==> src/rtl/stt_train_ctrl_if.sv <==
// rtl/stt_train_ctrl_if.sv - control inputs and position/status outputs of the train sequencer
interface stt_train_ctrl_if;
  logic       run;
  logic       depart_req;
  logic [5:0] total_loc;
  logic [3:0] section_loc;
  logic       dir;
  logic       door_open;
  logic       moving;
  logic       lcd_upd;

  modport master (
    output run, depart_req,
    input  total_loc, section_loc, dir, door_open, moving, lcd_upd
  );

  modport slave (
    input  run, depart_req,
    output total_loc, section_loc, dir, door_open, moving, lcd_upd
  );
endinterface

==> src/rtl/stt_train_ctrl.sv <==
// rtl/stt_train_ctrl.sv - shuttle train sequencer producing one-hot station/section codes
module stt_train_ctrl #(
  parameter int TICK_DIV      = 50_000_000,
  parameter int DWELL_TICKS   = 5,
  parameter int SECTION_TICKS = 2
) (
  input logic             clk,
  input logic             rst_n,
  stt_train_ctrl_if.slave bus
);
  localparam int PW = $clog2(TICK_DIV);
  localparam int DW = $clog2(DWELL_TICKS + 1);
  localparam int SW = $clog2(SECTION_TICKS + 1);
  localparam logic [PW-1:0] PRE_LAST   = PW'(TICK_DIV - 1);
  localparam logic [DW-1:0] DWELL_LAST = DW'(DWELL_TICKS - 1);
  localparam logic [SW-1:0] SECT_LAST  = SW'(SECTION_TICKS - 1);
  localparam logic [4:0]    POS_END    = 5'd20;

  typedef enum logic [1:0] {DWELL, CLOSE, RUN} state_t;

  state_t        state, state_nxt;
  logic [PW-1:0] pre_cnt;
  logic [DW-1:0] dwell_cnt, dwell_nxt;
  logic [SW-1:0] sect_cnt, sect_nxt;
  logic [4:0]    pos, pos_nxt, pos_adj;
  logic          dir_nxt, step, first_frame, tick;

  assign tick    = bus.run && (pre_cnt == PRE_LAST);
  assign pos_adj = bus.dir ? pos - 5'd1 : pos + 5'd1;

  always_ff @(posedge clk or negedge rst_n) begin
    if (!rst_n) begin
      state           <= DWELL;
      pre_cnt         <= '0;
      dwell_cnt       <= '0;
      sect_cnt        <= '0;
      pos             <= '0;
      first_frame     <= 1'b1;
      bus.total_loc   <= 6'b000001;
      bus.section_loc <= 4'b0001;
      bus.dir         <= 1'b0;
      bus.door_open   <= 1'b1;
      bus.moving      <= 1'b0;
      bus.lcd_upd     <= 1'b0;
    end else begin
      if (bus.run) begin
        pre_cnt <= tick ? '0 : pre_cnt + 1'b1;
      end
      state       <= state_nxt;
      dwell_cnt   <= dwell_nxt;
      sect_cnt    <= sect_nxt;
      pos         <= pos_nxt;
      first_frame <= 1'b0;
      // Outputs follow the next-state values so they change in the same cycle as the state.
      bus.total_loc   <= 6'b000001 << pos_nxt[4:2];
      bus.section_loc <= 4'b0001 << pos_nxt[1:0];
      bus.dir         <= dir_nxt;
      bus.door_open   <= (state_nxt == DWELL);
      bus.moving      <= (state_nxt == RUN);
      bus.lcd_upd     <= step | first_frame;
    end
  end

  always_comb begin
    state_nxt = state;
    dwell_nxt = dwell_cnt;
    sect_nxt  = sect_cnt;
    pos_nxt   = pos;
    dir_nxt   = bus.dir;
    step      = 1'b0;
    if (bus.run) begin
      unique case (state)
        DWELL: begin
          if (bus.depart_req) begin
            state_nxt = CLOSE;
            dwell_nxt = '0;
          end else if (tick) begin
            if (dwell_cnt == DWELL_LAST) begin
              state_nxt = CLOSE;
              dwell_nxt = '0;
            end else begin
              dwell_nxt = dwell_cnt + 1'b1;
            end
          end
        end
        CLOSE: begin
          if (tick) state_nxt = RUN;
        end
        RUN: begin
          if (tick) begin
            if (sect_cnt == SECT_LAST) begin
              sect_nxt = '0;
              step     = 1'b1;
              pos_nxt  = pos_adj;
              if (pos_adj[1:0] == 2'd0) state_nxt = DWELL;
              // Reverse on terminal arrival so pos stays within 0..20.
              if (pos_adj == 5'd0 || pos_adj == POS_END) dir_nxt = ~bus.dir;
            end else begin
              sect_nxt = sect_cnt + 1'b1;
            end
          end
        end
        default: state_nxt = DWELL;
      endcase
    end
  end
endmodule

==> src/flat_wrapper.sv <==
// flat-port wrapper written by rule: the top's interface ports become plain ports
module stt_train_ctrl_flat 
#(
  parameter int TICK_DIV      = 50_000_000,
  parameter int DWELL_TICKS   = 5,
  parameter int SECTION_TICKS = 2
)
  (clk, rst_n, bus_run, bus_depart_req, bus_total_loc, bus_section_loc, bus_dir, bus_door_open, bus_moving, bus_lcd_upd);
  stt_train_ctrl_if bus_i ();
  input logic clk;
  input logic rst_n;
  input wire logic [$bits(bus_i.run)-1:0] bus_run;
  input wire logic [$bits(bus_i.depart_req)-1:0] bus_depart_req;
  output wire logic [$bits(bus_i.total_loc)-1:0] bus_total_loc;
  output wire logic [$bits(bus_i.section_loc)-1:0] bus_section_loc;
  output wire logic [$bits(bus_i.dir)-1:0] bus_dir;
  output wire logic [$bits(bus_i.door_open)-1:0] bus_door_open;
  output wire logic [$bits(bus_i.moving)-1:0] bus_moving;
  output wire logic [$bits(bus_i.lcd_upd)-1:0] bus_lcd_upd;
  assign bus_i.run = bus_run;
  assign bus_i.depart_req = bus_depart_req;
  assign bus_total_loc = bus_i.total_loc;
  assign bus_section_loc = bus_i.section_loc;
  assign bus_dir = bus_i.dir;
  assign bus_door_open = bus_i.door_open;
  assign bus_moving = bus_i.moving;
  assign bus_lcd_upd = bus_i.lcd_upd;
  stt_train_ctrl #(.TICK_DIV(TICK_DIV), .DWELL_TICKS(DWELL_TICKS), .SECTION_TICKS(SECTION_TICKS)) u_core (.clk(clk), .rst_n(rst_n), .bus(bus_i));
endmodule
==> config.mk <==
export PLATFORM = ihp-sg13g2
export DESIGN_NAME = stt_train_ctrl_flat
export DESIGN_NICKNAME = d
export VERILOG_FILES = /design/src/rtl/stt_train_ctrl_if.sv /design/src/rtl/stt_train_ctrl.sv /design/src/flat_wrapper.sv
export SDC_FILE = /design/constraint.sdc
export NUM_CORES = 1
export LEC_CHECK = 0
export ABC_AREA = 1
export BUFFER_PORTS_ARGS = -buffer_cell sg13g2_buf_2
export CORE_MARGIN = 22
export CORE_UTILIZATION = 26
export DETAILED_ROUTE_END_ITERATION = 8
export REMOVE_ABC_BUFFERS = 1
export SYNTH_ARGS = -nofsm -noshare
export SYNTH_HDL_FRONTEND = slang
export SYNTH_SLANG_ARGS = --single-unit
==> constraint.sdc <==
create_clock -name clk -period 3.01 [get_ports clk]
set_clock_uncertainty 0.15 [all_clocks]
set_input_delay 0.602 -clock clk [delete_from_list [all_inputs] [get_ports clk]]
set_output_delay 0.602 -clock clk [all_outputs]
set_load 0.02 [all_outputs]
==> ihp-sg13g2_excerpts/config.mk <==
# Excerpt of ihp-sg13g2/config.mk
# The design's config.mk overrides what is set with ?=.
export DONT_USE_CELLS += \
sg13g2_lgcp_1 \
sg13g2_sighold \
sg13g2_slgcp_1 \
sg13g2_dfrbp_2
export IO_PLACER_V ?= Metal2
export IO_PLACER_H ?= Metal3
export MIN_ROUTING_LAYER    ?= Metal2
export MAX_ROUTING_LAYER    ?= Metal5
==> ihp-sg13g2_excerpts/tech.lef <==
# Excerpt of ihp-sg13g2/lef/sg13g2_tech.lef
LAYER Metal2
  TYPE ROUTING ;
  DIRECTION VERTICAL ;
  PITCH 0.48 ;
  WIDTH 0.20 ;
END Metal2
LAYER Metal3
  TYPE ROUTING ;
  DIRECTION HORIZONTAL ;
  PITCH 0.42 ;
  WIDTH 0.20 ;
END Metal3
LAYER Metal4
  TYPE ROUTING ;
  DIRECTION VERTICAL ;
  PITCH 0.48 ;
  WIDTH 0.20 ;
END Metal4
LAYER Metal5
  TYPE ROUTING ;
  DIRECTION HORIZONTAL ;
  PITCH 0.42 ;
  WIDTH 0.20 ;
END Metal5
# Excerpt of ihp-sg13g2/lef/sg13g2_stdcell.lef
SITE CoreSite
  CLASS CORE ;
  SIZE 0.48 BY 3.78 ;
END CoreSite
==> ihp-sg13g2_excerpts/setRC.tcl <==
# Excerpt of ihp-sg13g2/setRC.tcl
# kohm/um and pF/um, for estimates until the routed wires are extracted.
set_layer_rc -layer Metal2 -resistance 2.53519E-03 -capacitance 1.69121E-04
set_layer_rc -layer Metal3 -resistance 1.54329E-03 -capacitance 1.82832E-04
set_layer_rc -layer Metal4 -resistance 6.31424E-04 -capacitance 1.66454E-04
set_layer_rc -layer Metal5 -resistance 6.84051E-04 -capacitance 8.57431E-05
set_wire_rc -signal -resistance 2.07259E-03 -capacitance 1.73072E-04
set_wire_rc -clock -resistance 2.48603E-03 -capacitance 1.44812E-04
==> ihp-sg13g2_excerpts/cells.lib <==
/* Parts of the Liberty data used for synthesis and timing (excerpt, values as in the source). It
   holds, for a selection of cell families, the type with the most instances after synthesis of run
   1. Some cells of the worst setup path after synthesis of run 1 are included. Some of that path's
   arcs have their delay table, with only the index points near the path's slews and loads. Other
   cells, attributes and tables are omitted. */
/* ihp-sg13g2/lib/sg13g2_stdcell_typ_1p20V_25C.lib */
library (sg13g2_stdcell_typ_1p20V_25C) {
  delay_model : table_lookup;
  capacitive_load_unit (1,pf);
  leakage_power_unit : "1pW";
  time_unit : "1ns";
  voltage_unit : "1V";
  nom_temperature : 25;
  nom_voltage : 1.2;
  operating_conditions (sg13g2_stdcell_typ_1p20V_25C) {
    process : 1;
    temperature : 25;
    voltage : 1.2;
  }
  lu_table_template (TIMING_DELAY_7x7ds1) {
    variable_1 : input_net_transition;
    variable_2 : total_output_net_capacitance;
  }
  cell (sg13g2_dfrbpq_1) {
    area : 48.9888;
    cell_leakage_power : 510.516;
    pin (Q) {
      direction : "output";
      function : "IQ";
    }
    pin (CLK) {
      direction : "input";
      capacitance : 0.00276968;
    }
    pin (D) {
      direction : "input";
      capacitance : 0.00141962;
    }
    pin (RESET_B) {
      direction : "input";
      capacitance : 0.00508666;
    }
    ff (IQ,IQN) {
      clear : "RESET_B'";
      clocked_on : "CLK";
      next_state : "D";
    }
  }
  cell (sg13g2_inv_1) {
    area : 5.4432;
    cell_leakage_power : 63.0032;
    pin (Y) {
      direction : "output";
      function : "!(A)";
    }
    pin (A) {
      direction : "input";
      capacitance : 0.00286745;
    }
  }
  cell (sg13g2_inv_2) {
    area : 7.2576;
    pin (Y) {
      direction : "output";
      function : "!(A)";
      timing () {
        related_pin : "A";
        timing_sense : negative_unate;
        timing_type : combinational;
        cell_fall (TIMING_DELAY_7x7ds1) {
          index_1 ("0.0966, 0.174, 0.3294");
          index_2 ("0.001, 0.0468, 0.078");
          values ( \
            "0.0342181, 0.117249, 0.15504", \
            "0.0429622, 0.15119, 0.195612", \
            "0.0539328, 0.201876, 0.259013" \
          );
        }
      }
    }
    pin (A) {
      direction : "input";
      capacitance : 0.00567488;
    }
  }
  cell (sg13g2_nand2_1) {
    area : 7.2576;
    cell_leakage_power : 81.2456;
    pin (Y) {
      direction : "output";
      function : "!(A*B)";
    }
    pin (A) {
      direction : "input";
      capacitance : 0.00288593;
    }
    pin (B) {
      direction : "input";
      capacitance : 0.00297812;
    }
  }
  cell (sg13g2_nand3_1) {
    area : 9.072;
    pin (Y) {
      direction : "output";
      function : "!(A*B*C)";
      timing () {
        related_pin : "C";
        timing_sense : negative_unate;
        timing_type : combinational;
        cell_fall (TIMING_DELAY_7x7ds1) {
          index_1 ("0.0186, 0.0966, 0.174");
          index_2 ("0.001, 0.0234");
          values ( \
            "0.0571511, 0.192513", \
            "0.0828929, 0.223763", \
            "0.099889, 0.250183" \
          );
        }
      }
    }
    pin (A) {
      direction : "input";
      capacitance : 0.00287977;
    }
    pin (B) {
      direction : "input";
      capacitance : 0.00300949;
    }
    pin (C) {
      direction : "input";
      capacitance : 0.00297917;
    }
  }
  cell (sg13g2_nand3b_1) {
    area : 12.7008;
    pin (Y) {
      direction : "output";
      function : "!(!A_N*B*C)";
      timing () {
        related_pin : "A_N";
        timing_sense : positive_unate;
        timing_type : combinational;
        cell_fall (TIMING_DELAY_7x7ds1) {
          index_1 ("0.0186, 0.0966, 0.174");
          index_2 ("0.001, 0.0234, 0.039");
          values ( \
            "0.0761481, 0.214057, 0.307378", \
            "0.107709, 0.245637, 0.339225", \
            "0.127132, 0.265134, 0.35891" \
          );
        }
      }
    }
    pin (A_N) {
      direction : "input";
      capacitance : 0.00222256;
    }
    pin (B) {
      direction : "input";
      capacitance : 0.00297309;
    }
    pin (C) {
      direction : "input";
      capacitance : 0.00298984;
    }
  }
  cell (sg13g2_nor2_1) {
    area : 7.2576;
    cell_leakage_power : 82.9235;
    pin (Y) {
      direction : "output";
      function : "!(A+B)";
      timing () {
        related_pin : "A";
        timing_sense : negative_unate;
        timing_type : combinational;
        cell_rise (TIMING_DELAY_7x7ds1) {
          index_1 ("0.0186, 0.0966, 0.174");
          index_2 ("0.001, 0.0234");
          values ( \
            "0.0419479, 0.172917", \
            "0.0656106, 0.20404", \
            "0.078468, 0.231196" \
          );
        }
      }
    }
    pin (A) {
      direction : "input";
      capacitance : 0.00304068;
    }
    pin (B) {
      direction : "input";
      capacitance : 0.00291906;
    }
  }
  cell (sg13g2_nor3_2) {
    area : 16.3296;
    pin (Y) {
      direction : "output";
      function : "!(A+B+C)";
      timing () {
        related_pin : "C";
        timing_sense : negative_unate;
        timing_type : combinational;
        cell_rise (TIMING_DELAY_7x7ds1) {
          index_1 ("0.0966, 0.174");
          index_2 ("0.001, 0.0468, 0.078");
          values ( \
            "0.0695274, 0.282839, 0.420789", \
            "0.0837911, 0.313448, 0.451341" \
          );
        }
      }
    }
    pin (A) {
      direction : "input";
      capacitance : 0.00575969;
    }
    pin (B) {
      direction : "input";
      capacitance : 0.0057518;
    }
    pin (C) {
      direction : "input";
      capacitance : 0.00557185;
    }
  }
  cell (sg13g2_xnor2_1) {
    area : 14.5152;
    cell_leakage_power : 194.767;
    pin (Y) {
      direction : "output";
      function : "!(A^B)";
      timing () {
        related_pin : "B";
        timing_sense : non_unate;
        timing_type : combinational;
        cell_rise (TIMING_DELAY_7x7ds1) {
          index_1 ("0.0186, 0.0966, 0.174, 0.3294");
          index_2 ("0.001, 0.0234");
          values ( \
            "0.04714, 0.18021", \
            "0.0754391, 0.216223", \
            "0.0931871, 0.250497", \
            "0.117208, 0.310498" \
          );
        }
      }
    }
    pin (A) {
      direction : "input";
      capacitance : 0.00562179;
    }
    pin (B) {
      direction : "input";
      capacitance : 0.00508831;
    }
  }
}
Use of the excerpt's cells after synthesis of run 1.
Cells by type: nand2_1 (count 61, area 442.7 µm²); dfrbpq_1 (count 53, area 2596.4 µm²); nor2_1 (count 45, area 326.6 µm²); inv_1 (count 45, area 244.9 µm²); nand3_1 (count 26, area 235.9 µm²); xnor2_1 (count 14, area 203.2 µm²); nor3_2 (count 2, area 32.7 µm²); nand3b_1 (count 2, area 25.4 µm²); inv_2 (count 2, area 14.5 µm²); types not in the excerpt (16) (count 68, area 676.7 µm²); all cells (count 318, area 4799.0 µm²).

Slew, load and delay along the worst setup path after synthesis of run 1. OpenSTA, ideal clock, no wires.

Path kind: input-to-reg. Input arrival: 0.6020 ns.

Arc by arc: nand3_1 (pins C to Y, transitions rise to fall, input slew 0.0000 ns, load capacitance 0.0022 pF, cell delay 0.0582 ns, arrival at the output 0.6602 ns); nand3b_1 (pins A_N to Y, transitions fall to fall, input slew 0.0544 ns, load capacitance 0.0028 pF, cell delay 0.1020 ns, arrival at the output 0.7621 ns); nor2_1 (pins B to Y, transitions fall to rise, input slew 0.0539 ns, load capacitance 0.0029 pF, cell delay 0.0576 ns, arrival at the output 0.8197 ns); nand3_1 (pins A to Y, transitions rise to fall, input slew 0.0497 ns, load capacitance 0.0141 pF, cell delay 0.1365 ns, arrival at the output 0.9562 ns); nor3_2 (pins C to Y, transitions fall to rise, input slew 0.1446 ns, load capacitance 0.0264 pF, cell delay 0.2023 ns, arrival at the output 1.1585 ns); nand2_2 (pins A to Y, transitions rise to fall, input slew 0.2090 ns, load capacitance 0.0310 pF, cell delay 0.1654 ns, arrival at the output 1.3239 ns); xnor2_1 (pins B to Y, transitions fall to rise, input slew 0.1316 ns, load capacitance 0.0149 pF, cell delay 0.1754 ns, arrival at the output 1.4994 ns); inv_2 (pins A to Y, transitions rise to fall, input slew 0.1626 ns, load capacitance 0.0045 pF, cell delay 0.0496 ns, arrival at the output 1.5490 ns); nor2_1 (pins A to Y, transitions fall to rise, input slew 0.0356 ns, load capacitance 0.0014 pF, cell delay 0.0495 ns, arrival at the output 1.5985 ns).

Arrival: 1.5985 ns. Data required time: 2.7380 ns. Slack: 1.1395 ns.

==> results.yml, run 1 <==
global_route:
  grt_overflow: 0
  antenna_found_initial: 0
  grt_usage: 0.0329
  grt_pass1_wl_mm: 12.0
  grt_pass1_vias: 2061
  grt_start_max_net_pins: 9
synthesis:
  netlist_instances: 318
  ys_seq_area_frac: 0.541
  ys_seq_elements: 53
  synth_area_sq_um: 4800
  ys_types: 25
  syn-mean-instance-area_sq_um: 15.1
  ys.warnings.count: 1
cts:
  cts_root_buf: "buf_4"
  clock_sinks: 53
  ctsLongestPathBuffers: 2
  cts-htree-levels: 3
  cts_resized: 0
  clock_latency_ns: 0.24
  ctsHoldBuffers: 0
  cts_setup_buffers: 0
  cts.clk_slew.worst_paths_ns: 0.05
  numCtsBuffers: 9
  cts_tree: "built"
setup_path:
  r2r_start: "u_core.pre_cnt[13]$_DFFE_PN0P_"
  critPathRequiredTime_ns: 2.98
  worst_setup_path_start_kind: "input port"
  worstSetupPathType: "input port to flip-flop"
  rrSetupSlack_ns: 1.13
  crit_path_end_kind: "flip-flop"
  critPathArrivalTime_ns: 1.91
  r2r_cells: 11
  timing.rr.end: "u_core.bus.section_loc[2]$_DFF_PN0_"
  worstPathMaxFanout: 8
finish:
  fin_area_sq_um: 5170
  final_nets: 360
  syn_to_final_growth_pct: 7.79
  fillerInstances: 1227
  drive_above_1_share: 0.109
  most-common-layout-cells: "61 x nand2_1, 53 x dfrbpq_1, 48 x inv_1"
  n_antenna_cell: 0
  multi_input_area_sq_um: 1910
  seq_area_sq_um: 2600
  final_common_cell: "nand2_1"
route:
  wl_metal4_microns: 97
  dr.pass1.iters: 4
  vias: 2036
  drt-initial-drc-count: 106
  drt_wl_total_mm: 7.43
  ant_nets: 0
  dr_wl_metal3_mm: 3.21
  route.detailed.drc: 0
  avgRoutedWirePerCell_microns: 20.8
  metal2_length_mm: 4.12
  avgViaCountPerCell: 5.70
floorplanning:
  row_count: 35
  die_area_sq_um: 32300
  initial_utilization: 0.268
  taps: 0
  core_sq_um: 17900
  io_pins: 18
  die_h_microns: 180
  chipWidth_microns: 180
sta:
  hold_slack_ns: 0.117
  setup_tns_ns: 0
  drv_fanout: 0
  tightest_slew_ns: 0.260
  finalMaxSlewViolations: 0
  clock.fmax_mhz: 515
  rsz0062_at_grt: "false"
  timing.final.crit_share: 0.645
  period_needed_ns: 1.94
  maxSlewHeadroom: 0.896
  hold_viol: 0
  finalSetupViolations: 0
min_path:
  whs_path_depth: 1
  min_from: "u_core.first_frame$_DFF_PN1_"
  hold_end: "u_core.bus.lcd_upd$_DFF_PN0_"
  hold_path_class: "flip-flop to flip-flop"
pwr:
  ir_drop_uv: 3500
  p_leak_nw: 808
  p_per_area_nw_per_um2: 281
placed_design:
  portBuffers: 17
  gp_congestion: 0.473
  hpwl_mm: 5.89
  placed_cell_area_sq_um: 5030
run:
  maxCapViolations: 0
status:
  status: "finished clean"
## worst max-delay path: stages
cell and delay [ns]:
buf_2 0.07, nand3_1 0.08, nand3b_1 0.11, nor2_1 0.06, nand3_1 0.16, nor3_2 0.26, nand2_2 0.09, buf_1 0.16
xnor2_1 0.19, inv_2 0.06, nor2_1 0.06
## per-stage QoR
stage               power, mW  setup WS [ns]  cells   util
floorplan                1.16           1.14    316      -
global placement         1.20          0.842    345  0.281
global route             1.51          0.929    357  0.289
detailed placement       1.20          0.832    345  0.281
CTS                      1.47           1.08    357  0.289
finish                   1.45           1.07    357  0.289
## per-layer routing
layer / track usage / vias to the layer above / share of wire
Metal2: 0.0804 / 890 / 0.55
Metal1: - / 1126 / -
Metal5: 0 / - / 0
Metal3: 0.0543 / 20 / 0.43
Metal4: 0 / 0 / 0.013
## how the worst max path moves through the flow
| stage | startpoint | endpoint |
|---|---|---|
| after floorplan | bus_run | u_core.bus.section_loc[2]$_DFF_PN0_ |
| after global placement | bus_run | u_core.bus.section_loc[2]$_DFF_PN0_ |
| after detailed placement | bus_run | u_core.bus.section_loc[2]$_DFF_PN0_ |
| after CTS | bus_run | u_core.bus.section_loc[2]$_DFF_PN0_ |
| after global routing | bus_run | u_core.bus.section_loc[2]$_DFF_PN0_ |
| final | bus_run | u_core.bus.section_loc[2]$_DFF_PN0_ |
## flip-flops by register name (all words and copies together) (netlist names)
signal / cells
u_core.pre_cnt: 26
u_core.bus.total_loc: 6
u_core.pos: 5
u_core.bus.section_loc: 4
u_core.dwell_cnt: 3
u_core.sect_cnt: 2
u_core.state: 2
u_core.bus.dir: 1
u_core.bus.door_open: 1
u_core.bus.lcd_upd: 1
u_core.bus.moving: 1
u_core.first_frame: 1
## Yosys cell counts
library cell / instances / area [sq um]
a21oi_1: 14 / 127
a21oi_2: 1 / 14.5
a22oi_1: 2 / 21.7
buf_1: 2 / 14.5
dfrbpq_1: 53 / 2600
inv_1: 45 / 245
inv_2: 2 / 14.5
inv_4: 1 / 10.9
nand2_1: 61 / 443
nand2_2: 5 / 54.4
nand2b_1: 4 / 36.3
nand3_1: 26 / 236
nand3b_1: 2 / 25.4
nand4_1: 7 / 76.2
nor2_1: 45 / 327
nor2_2: 1 / 10.9
nor2b_1: 4 / 36.3
nor2b_2: 1 / 12.7
nor3_1: 11 / 99.8
nor3_2: 2 / 32.7
nor4_1: 3 / 32.7
o21ai_1: 7 / 63.5
tiehi: 1 / 7.26
xnor2_1: 14 / 203
xor2_1: 4 / 58.1
## power breakdown
group	internal (mW)	switching, mW
Sequential	1.03	0.0421
Combinational	0.0553	0.0623
Clock	0.113	0.150
Total	1.20	0.254
## final cells by class
type | instances | area share
clock buffer | 9 | 0.0253
timing repair buffer | 29 | 0.0467
clock inverter | 3 | 0.00316
multi-input combinational | 214 | 0.369
inverter | 48 | 0.0523
sequential | 53 | 0.502
tie | 1 | 0.00140
## logic make-up (layout without fill, tap and decap cells)
group	count (synthesis)	count (layout)	share of synthesized area
simple gates	172	172	0.296
flops	53	53	0.541
buf+inv	50	89	0.0594
compound gates	24	24	0.0472
xor+xnor	18	18	0.0544
other cells	1	1	0.00151
(Power assumes the default switching activity.)
==> run 2, diff against run 1 <==
clock period = 1.7 ns   (was 3.01 ns; I/O delays follow)
==> results.yml, run 2 (synthesized netlist as in run 1, its figures left out) <==
status:
  status: "finished clean"
global_route:
  grt_usage: 0.0335
  grt_pass1_wl_mm: 12.2
  grt_overflow: 0
  grt_pass1_vias: 2112
  antenna_found_initial: 0
  grt_start_max_net_pins: 9
route:
  drt-initial-drc-count: 98
  route.detailed.drc: 0
  ant_nets: 0
  avgViaCountPerCell: 5.61
  drt_wl_total_mm: 7.66
  avgRoutedWirePerCell_microns: 20.5
  vias: 2097
  dr.pass1.iters: 4
finish:
  final_nets: 377
  most-common-layout-cells: "57 x nand2_1, 47 x inv_1, 47 x dfrbpq_1"
  seq_area_sq_um: 2610
  final_common_cell: "nand2_1"
  syn_to_final_growth_pct: 11.3
  fillerInstances: 1203
  regMostFlops: "u_core.pre_cnt"
  n_antenna_cell: 0
  fin_area_sq_um: 5340
  largest_register_ffs: 26
  reg.largest.list: "u_core.pre_cnt (26), u_core.bus.total_loc (6), u_core.pos (5)"
  drive_above_1_share: 0.152
  multi_input_area_sq_um: 1930
sta:
  finalSetupViolations: 0
  hold_viol: 0
  period_needed_ns: 1.57
  tightest_slew_ns: 0.235
  finalMaxSlewViolations: 0
  clock.fmax_mhz: 636
  worst_slack_ns: 0.127
  maxSlewHeadroom: 0.906
  drv_fanout: 0
  rsz0062_at_grt: "true"
  timing.final.crit_share: 0.925
cts:
  cts.clk_slew.worst_paths_ns: 0.05
  ctsHoldBuffers: 0
  cts_tree: "built"
  ctsLongestPathBuffers: 2
  numCtsBuffers: 9
  clock_latency_ns: 0.24
  clock_sinks: 53
  cts_root_buf: "buf_4"
  cts-htree-levels: 3
pwr:
  ir_drop_uv: 7580
  finalPower_mw: 2.59
  p_leak_nw: 804
  p_per_area_nw_per_um2: 485
min_path:
  whs_path_depth: 1
  hold_end: "u_core.bus.lcd_upd$_DFF_PN0_"
  hold_path_class: "flip-flop to flip-flop"
  min_from: "u_core.first_frame$_DFF_PN1_"
setup_path:
  slowest_delay_ns: 0.22
  worstSetupPathType: "flip-flop to flip-flop"
  critPathArrivalTime_ns: 1.54
  rrSetupSlack_ns: 0.13
  timing.rr.end: "u_core.bus.total_loc[5]$_DFF_PN0_"
  r2r_start: "u_core.pre_cnt[19]$_DFFE_PN0P_"
  critPathRequiredTime_ns: 1.67
  crit_path_end_kind: "flip-flop"
  r2r_cells: 11
  worst_setup_path_start_kind: "flip-flop"
  worst_path_max_delay_cell: "dfrbpq_2"
  worstPathMaxFanout: 7
  path_cells: "nand2_2 > nor3_1 > nand2_1 > nor2_1 > nand3_1 > nor3_2 > buf_2 > a21oi_1 > nor2_1 > nand2_1 > nor2_1"
  critPathMostFrequentCell: "nor2_1"
placed_design:
  portBuffers: 17
  gp_congestion: 0.473
  hpwl_mm: 5.93
  pre_cts_slack_ns: 0.0120
  placed_cell_area_sq_um: 5130
floorplanning:
  die_area_sq_um: 32300
  io_pins: 18
  row_count: 35
  chipWidth_microns: 180
  die_h_microns: 180
  core_sq_um: 17900
  taps: 0
  initial_utilization: 0.268
run:
  maxCapViolations: 0
## run 2: cell types whose count changed in the layout (fill, tap and decap cells not counted), moves of 2 or more
cell,change
dfrbpq_1,-6
buf_1,+12
nor2_1,-2
nand2_2,+4
buf_2,+5
dfrbpq_2,+6
nor2_2,+2
nand2_1,-4
## run 2: repair_timing
action | 4_1_cts | 5_1_grt
gates resized for setup | 0 | 14
setup buffers | 0 | 4
setup endpoints to repair | 0 | 23
hold endpoints to repair | 0 | 0
## run 2: worst max path at each step
stage | startpoint | to | slack, ns | depth (start not counted)
6_report | u_core.pre_cnt[19]$_DFFE_PN0P_ | u_core.bus.total_loc[5]$_DFF_PN0_ | 0.13 | 11
3_3_place_gp | bus_run | u_core.dwell_cnt[2]$_DFFE_PN0P_ | 0.04 | 11
3_5_place_dp | bus_run | u_core.bus.total_loc[5]$_DFF_PN0_ | 0.01 | 11
5_1_grt | u_core.pre_cnt[14]$_DFFE_PN0P_ | u_core.bus.total_loc[2]$_DFF_PN0_ | -0.004 | 12
4_1_cts | u_core.pre_cnt[3]$_DFFE_PN0P_ | u_core.bus.total_loc[5]$_DFF_PN0_ | 0.07 | 11
2_1_floorplan | bus_run | u_core.bus.section_loc[2]$_DFF_PN0_ | 0.09 | 9
## run 2: layout make-up
type | instances | area share
clock inverter | 3 | 0.00306
inverter | 48 | 0.0510
multi-input combinational | 214 | 0.362
clock buffer | 9 | 0.0245
sequential | 53 | 0.488
tie | 1 | 0.00136
timing repair buffer | 46 | 0.0700
## run 2: per-layer routing
metal,track usage,part of all wire,vias to the layer above,wire length [microns]
Metal1,-,-,1165,-
Metal2,0.0847,0.57,916,4390
Metal3,0.0531,0.42,16,3220
Metal4,0,0.0065,0,50
Metal5,0,0,-,0
## run 2: through the flow
step	hold slack (ns)	util	setup TNS (ns)	std cells
after floorplan	0.0814	-	0	316
final	0.0952	0.298	0	374
after detailed placement	0.0878	0.286	0	358
after global routing	0.123	0.298	-0.00533	374
after CTS	0.0968	0.295	0	370
after global placement	0.0875	0.286	0	358
## run 2: worst max-delay path: cells and delay by family (launching register included)
| kind | cells | cell delay, ns |
|---|---|---|
| simple gates | 9 | 0.86 |
| compound gates | 1 | 0.07 |
| flops | 1 | 0.22 |
| buf+inv | 1 | 0.14 |
## run 2: power breakdown
part           internal (mW)  switching [mW]
clock network          0.200           0.260
registers               1.83          0.0740
logic                  0.103           0.123
==> run 3, diff against run 2 <==
CORE_MARGIN = 20   (was 22)
SLEW_MARGIN = 10   (was default)
clock period = 1.9 ns   (was 1.7 ns; I/O delays follow)
==> results.yml, run 3 (synthesized netlist as in run 1, its figures left out) <==
route:
  metal2_length_mm: 4.36
  avgRoutedWirePerCell_microns: 21.0
  ant_nets: 0
  avgViaCountPerCell: 5.73
  drt_wl_total_mm: 7.59
  drt-initial-drc-count: 93
  route.detailed.drc: 0
  wl_metal4_microns: 138
  vias: 2070
  dr.pass1.iters: 4
  dr_wl_metal3_mm: 3.08
sta:
  timing.final.crit_share: 0.896
  finalMaxSlewViolations: 0
  period_needed_ns: 1.70
  hold_viol: 0
  setup_tns_ns: 0
  finalSetupViolations: 0
  drv_fanout: 0
  maxSlewHeadroom: 0.903
  tightest_slew_ns: 0.244
  rsz0062_at_grt: "false"
  clock.fmax_mhz: 587
floorplanning:
  taps: 0
  core_sq_um: 17900
  die_h_microns: 176
  die_area_sq_um: 30900
  io_pins: 18
  row_count: 35
  initial_utilization: 0.268
  chipWidth_microns: 176
setup_path:
  crit_path_end_kind: "flip-flop"
  r2r_start: "u_core.pre_cnt[0]$_DFFE_PN0P_"
  worstSetupPathType: "flip-flop to flip-flop"
  critPathLaunch: "u_core.pre_cnt[0]$_DFFE_PN0P_"
  r2r_cells: 8
  critPathArrivalTime_ns: 1.65
  worst_setup_path_start_kind: "flip-flop"
  critPathRequiredTime_ns: 1.85
  worstPathMaxFanout: 5
finish:
  fin_area_sq_um: 5210
  final_common_cell: "nand2_1"
  final_cell_count_no_fill: 361
  reg.largest.list: "u_core.pre_cnt (26), u_core.bus.total_loc (6), u_core.pos (5)"
  n_antenna_cell: 0
  final_nets: 364
  syn_to_final_growth_pct: 8.51
  drive_above_1_share: 0.114
  largest_register_ffs: 26
  fillerInstances: 1220
  most-common-layout-cells: "61 x nand2_1, 53 x dfrbpq_1, 48 x inv_1"
  regMostFlops: "u_core.pre_cnt"
cts:
  cts.clk_slew.worst_paths_ns: 0.05
  cts_setup_buffers: 0
  clock_sinks: 53
  cts_tree: "built"
  cts-htree-levels: 3
  clock_latency_ns: 0.23
  numCtsBuffers: 9
  ctsLongestPathBuffers: 2
  cts_root_buf: "buf_4"
placed_design:
  gp_congestion: 0.473
  dp.cells: 349
  placed_cell_area_sq_um: 5060
  hpwl_mm: 6.03
  portBuffers: 17
pwr:
  ir_drop_uv: 4000
  p_leak_nw: 807
  p_per_area_nw_per_um2: 442
global_route:
  grt_pass1_vias: 2060
  grt_start_max_net_pins: 9
  grt_overflow: 0
  antenna_found_initial: 0
  grt_usage: 0.0345
  grt_pass1_wl_mm: 12.4
status:
  status: "finished clean"
min_path:
  hold_path_class: "flip-flop to flip-flop"
  min_from: "u_core.first_frame$_DFF_PN1_"
  whs_path_depth: 1
run:
  maxCapViolations: 0
## run 3: cell types whose count changed in the layout (fill, tap and decap cells not counted), sizes merged
| cell | delta |
|---|---|
| buf | -13 |
## run 3: area by class of cell
class | instances | area, sq um | area share
Multi-Input combinational cell | 214 | 1910 | 0.368
Clock buffer | 9 | 131 | 0.0251
Tie cell | 1 | 7.26 | 0.00139
Timing Repair Buffer | 33 | 272 | 0.0523
Inverter | 48 | 270 | 0.0519
Sequential cell | 53 | 2600 | 0.499
Clock inverter | 3 | 16.3 | 0.00314
## run 3: routing by layer
metal / up-vias / part of all wire / track usage
Metal1: 1137 / - / -
Metal2: 901 / 0.58 / 0.0876
Metal3: 32 / 0.41 / 0.0544
Metal4: 0 / 0.018 / 0
Metal5: - / 0 / 0
## run 3: final timing paths
| path | slack, ns | to |
|---|---|---|
| setup / recovery | 0.20 | u_core.pre_cnt[24]$_DFFE_PN0P_ |
| hold / removal | 0.10 | u_core.bus.lcd_upd$_DFF_PN0_ |
| setup reg to reg | 0.20 | u_core.pre_cnt[24]$_DFFE_PN0P_ |
| hold reg to reg | 0.10 | u_core.bus.lcd_upd$_DFF_PN0_ |
| max in group asynchronous | 0.91 | u_core.bus.moving$_DFF_PN0_ |
| min in group asynchronous | 0.24 | u_core.pos[3]$_DFF_PN0_ |
## run 3: stage by stage
step / utilization / hold slack (ns) / power (mW) / setup WS (ns)
CTS: 0.291 / 0.107 / 2.32 / 0.177
detailed placement: 0.282 / 0.0909 / 1.91 / 0.0963
global placement: 0.282 / 0.0967 / 1.90 / 0.130
global route: 0.291 / 0.104 / 2.38 / 0.0326
finish: 0.291 / 0.103 / 2.30 / 0.198
floorplan: - / 0.0814 / 1.84 / 0.252
## run 3: what timing repair did
item | 4_1_cts | 5_1_grt
resized for setup | 0 | 1
setup endpoints to repair | 0 | 3
hold buffers | 0 | 0
## run 3: where the power goes
group          switching, mW  internal [mW]  total (mW)
logic                  0.102         0.0881       0.191
registers             0.0698           1.63        1.70
clock network          0.230          0.179       0.410
total                  0.402           1.90        2.30
## run 3: worst max-delay path, stage by stage, from the launching register on
cell and delay, ns:
dfrbpq_1 0.25, nand2_1 0.09, nor2b_2 0.08, nand4_1 0.18, nor3_1 0.22, nand4_1 0.25
nor2_2 0.17, nand2_1 0.10, a22oi_1 0.09
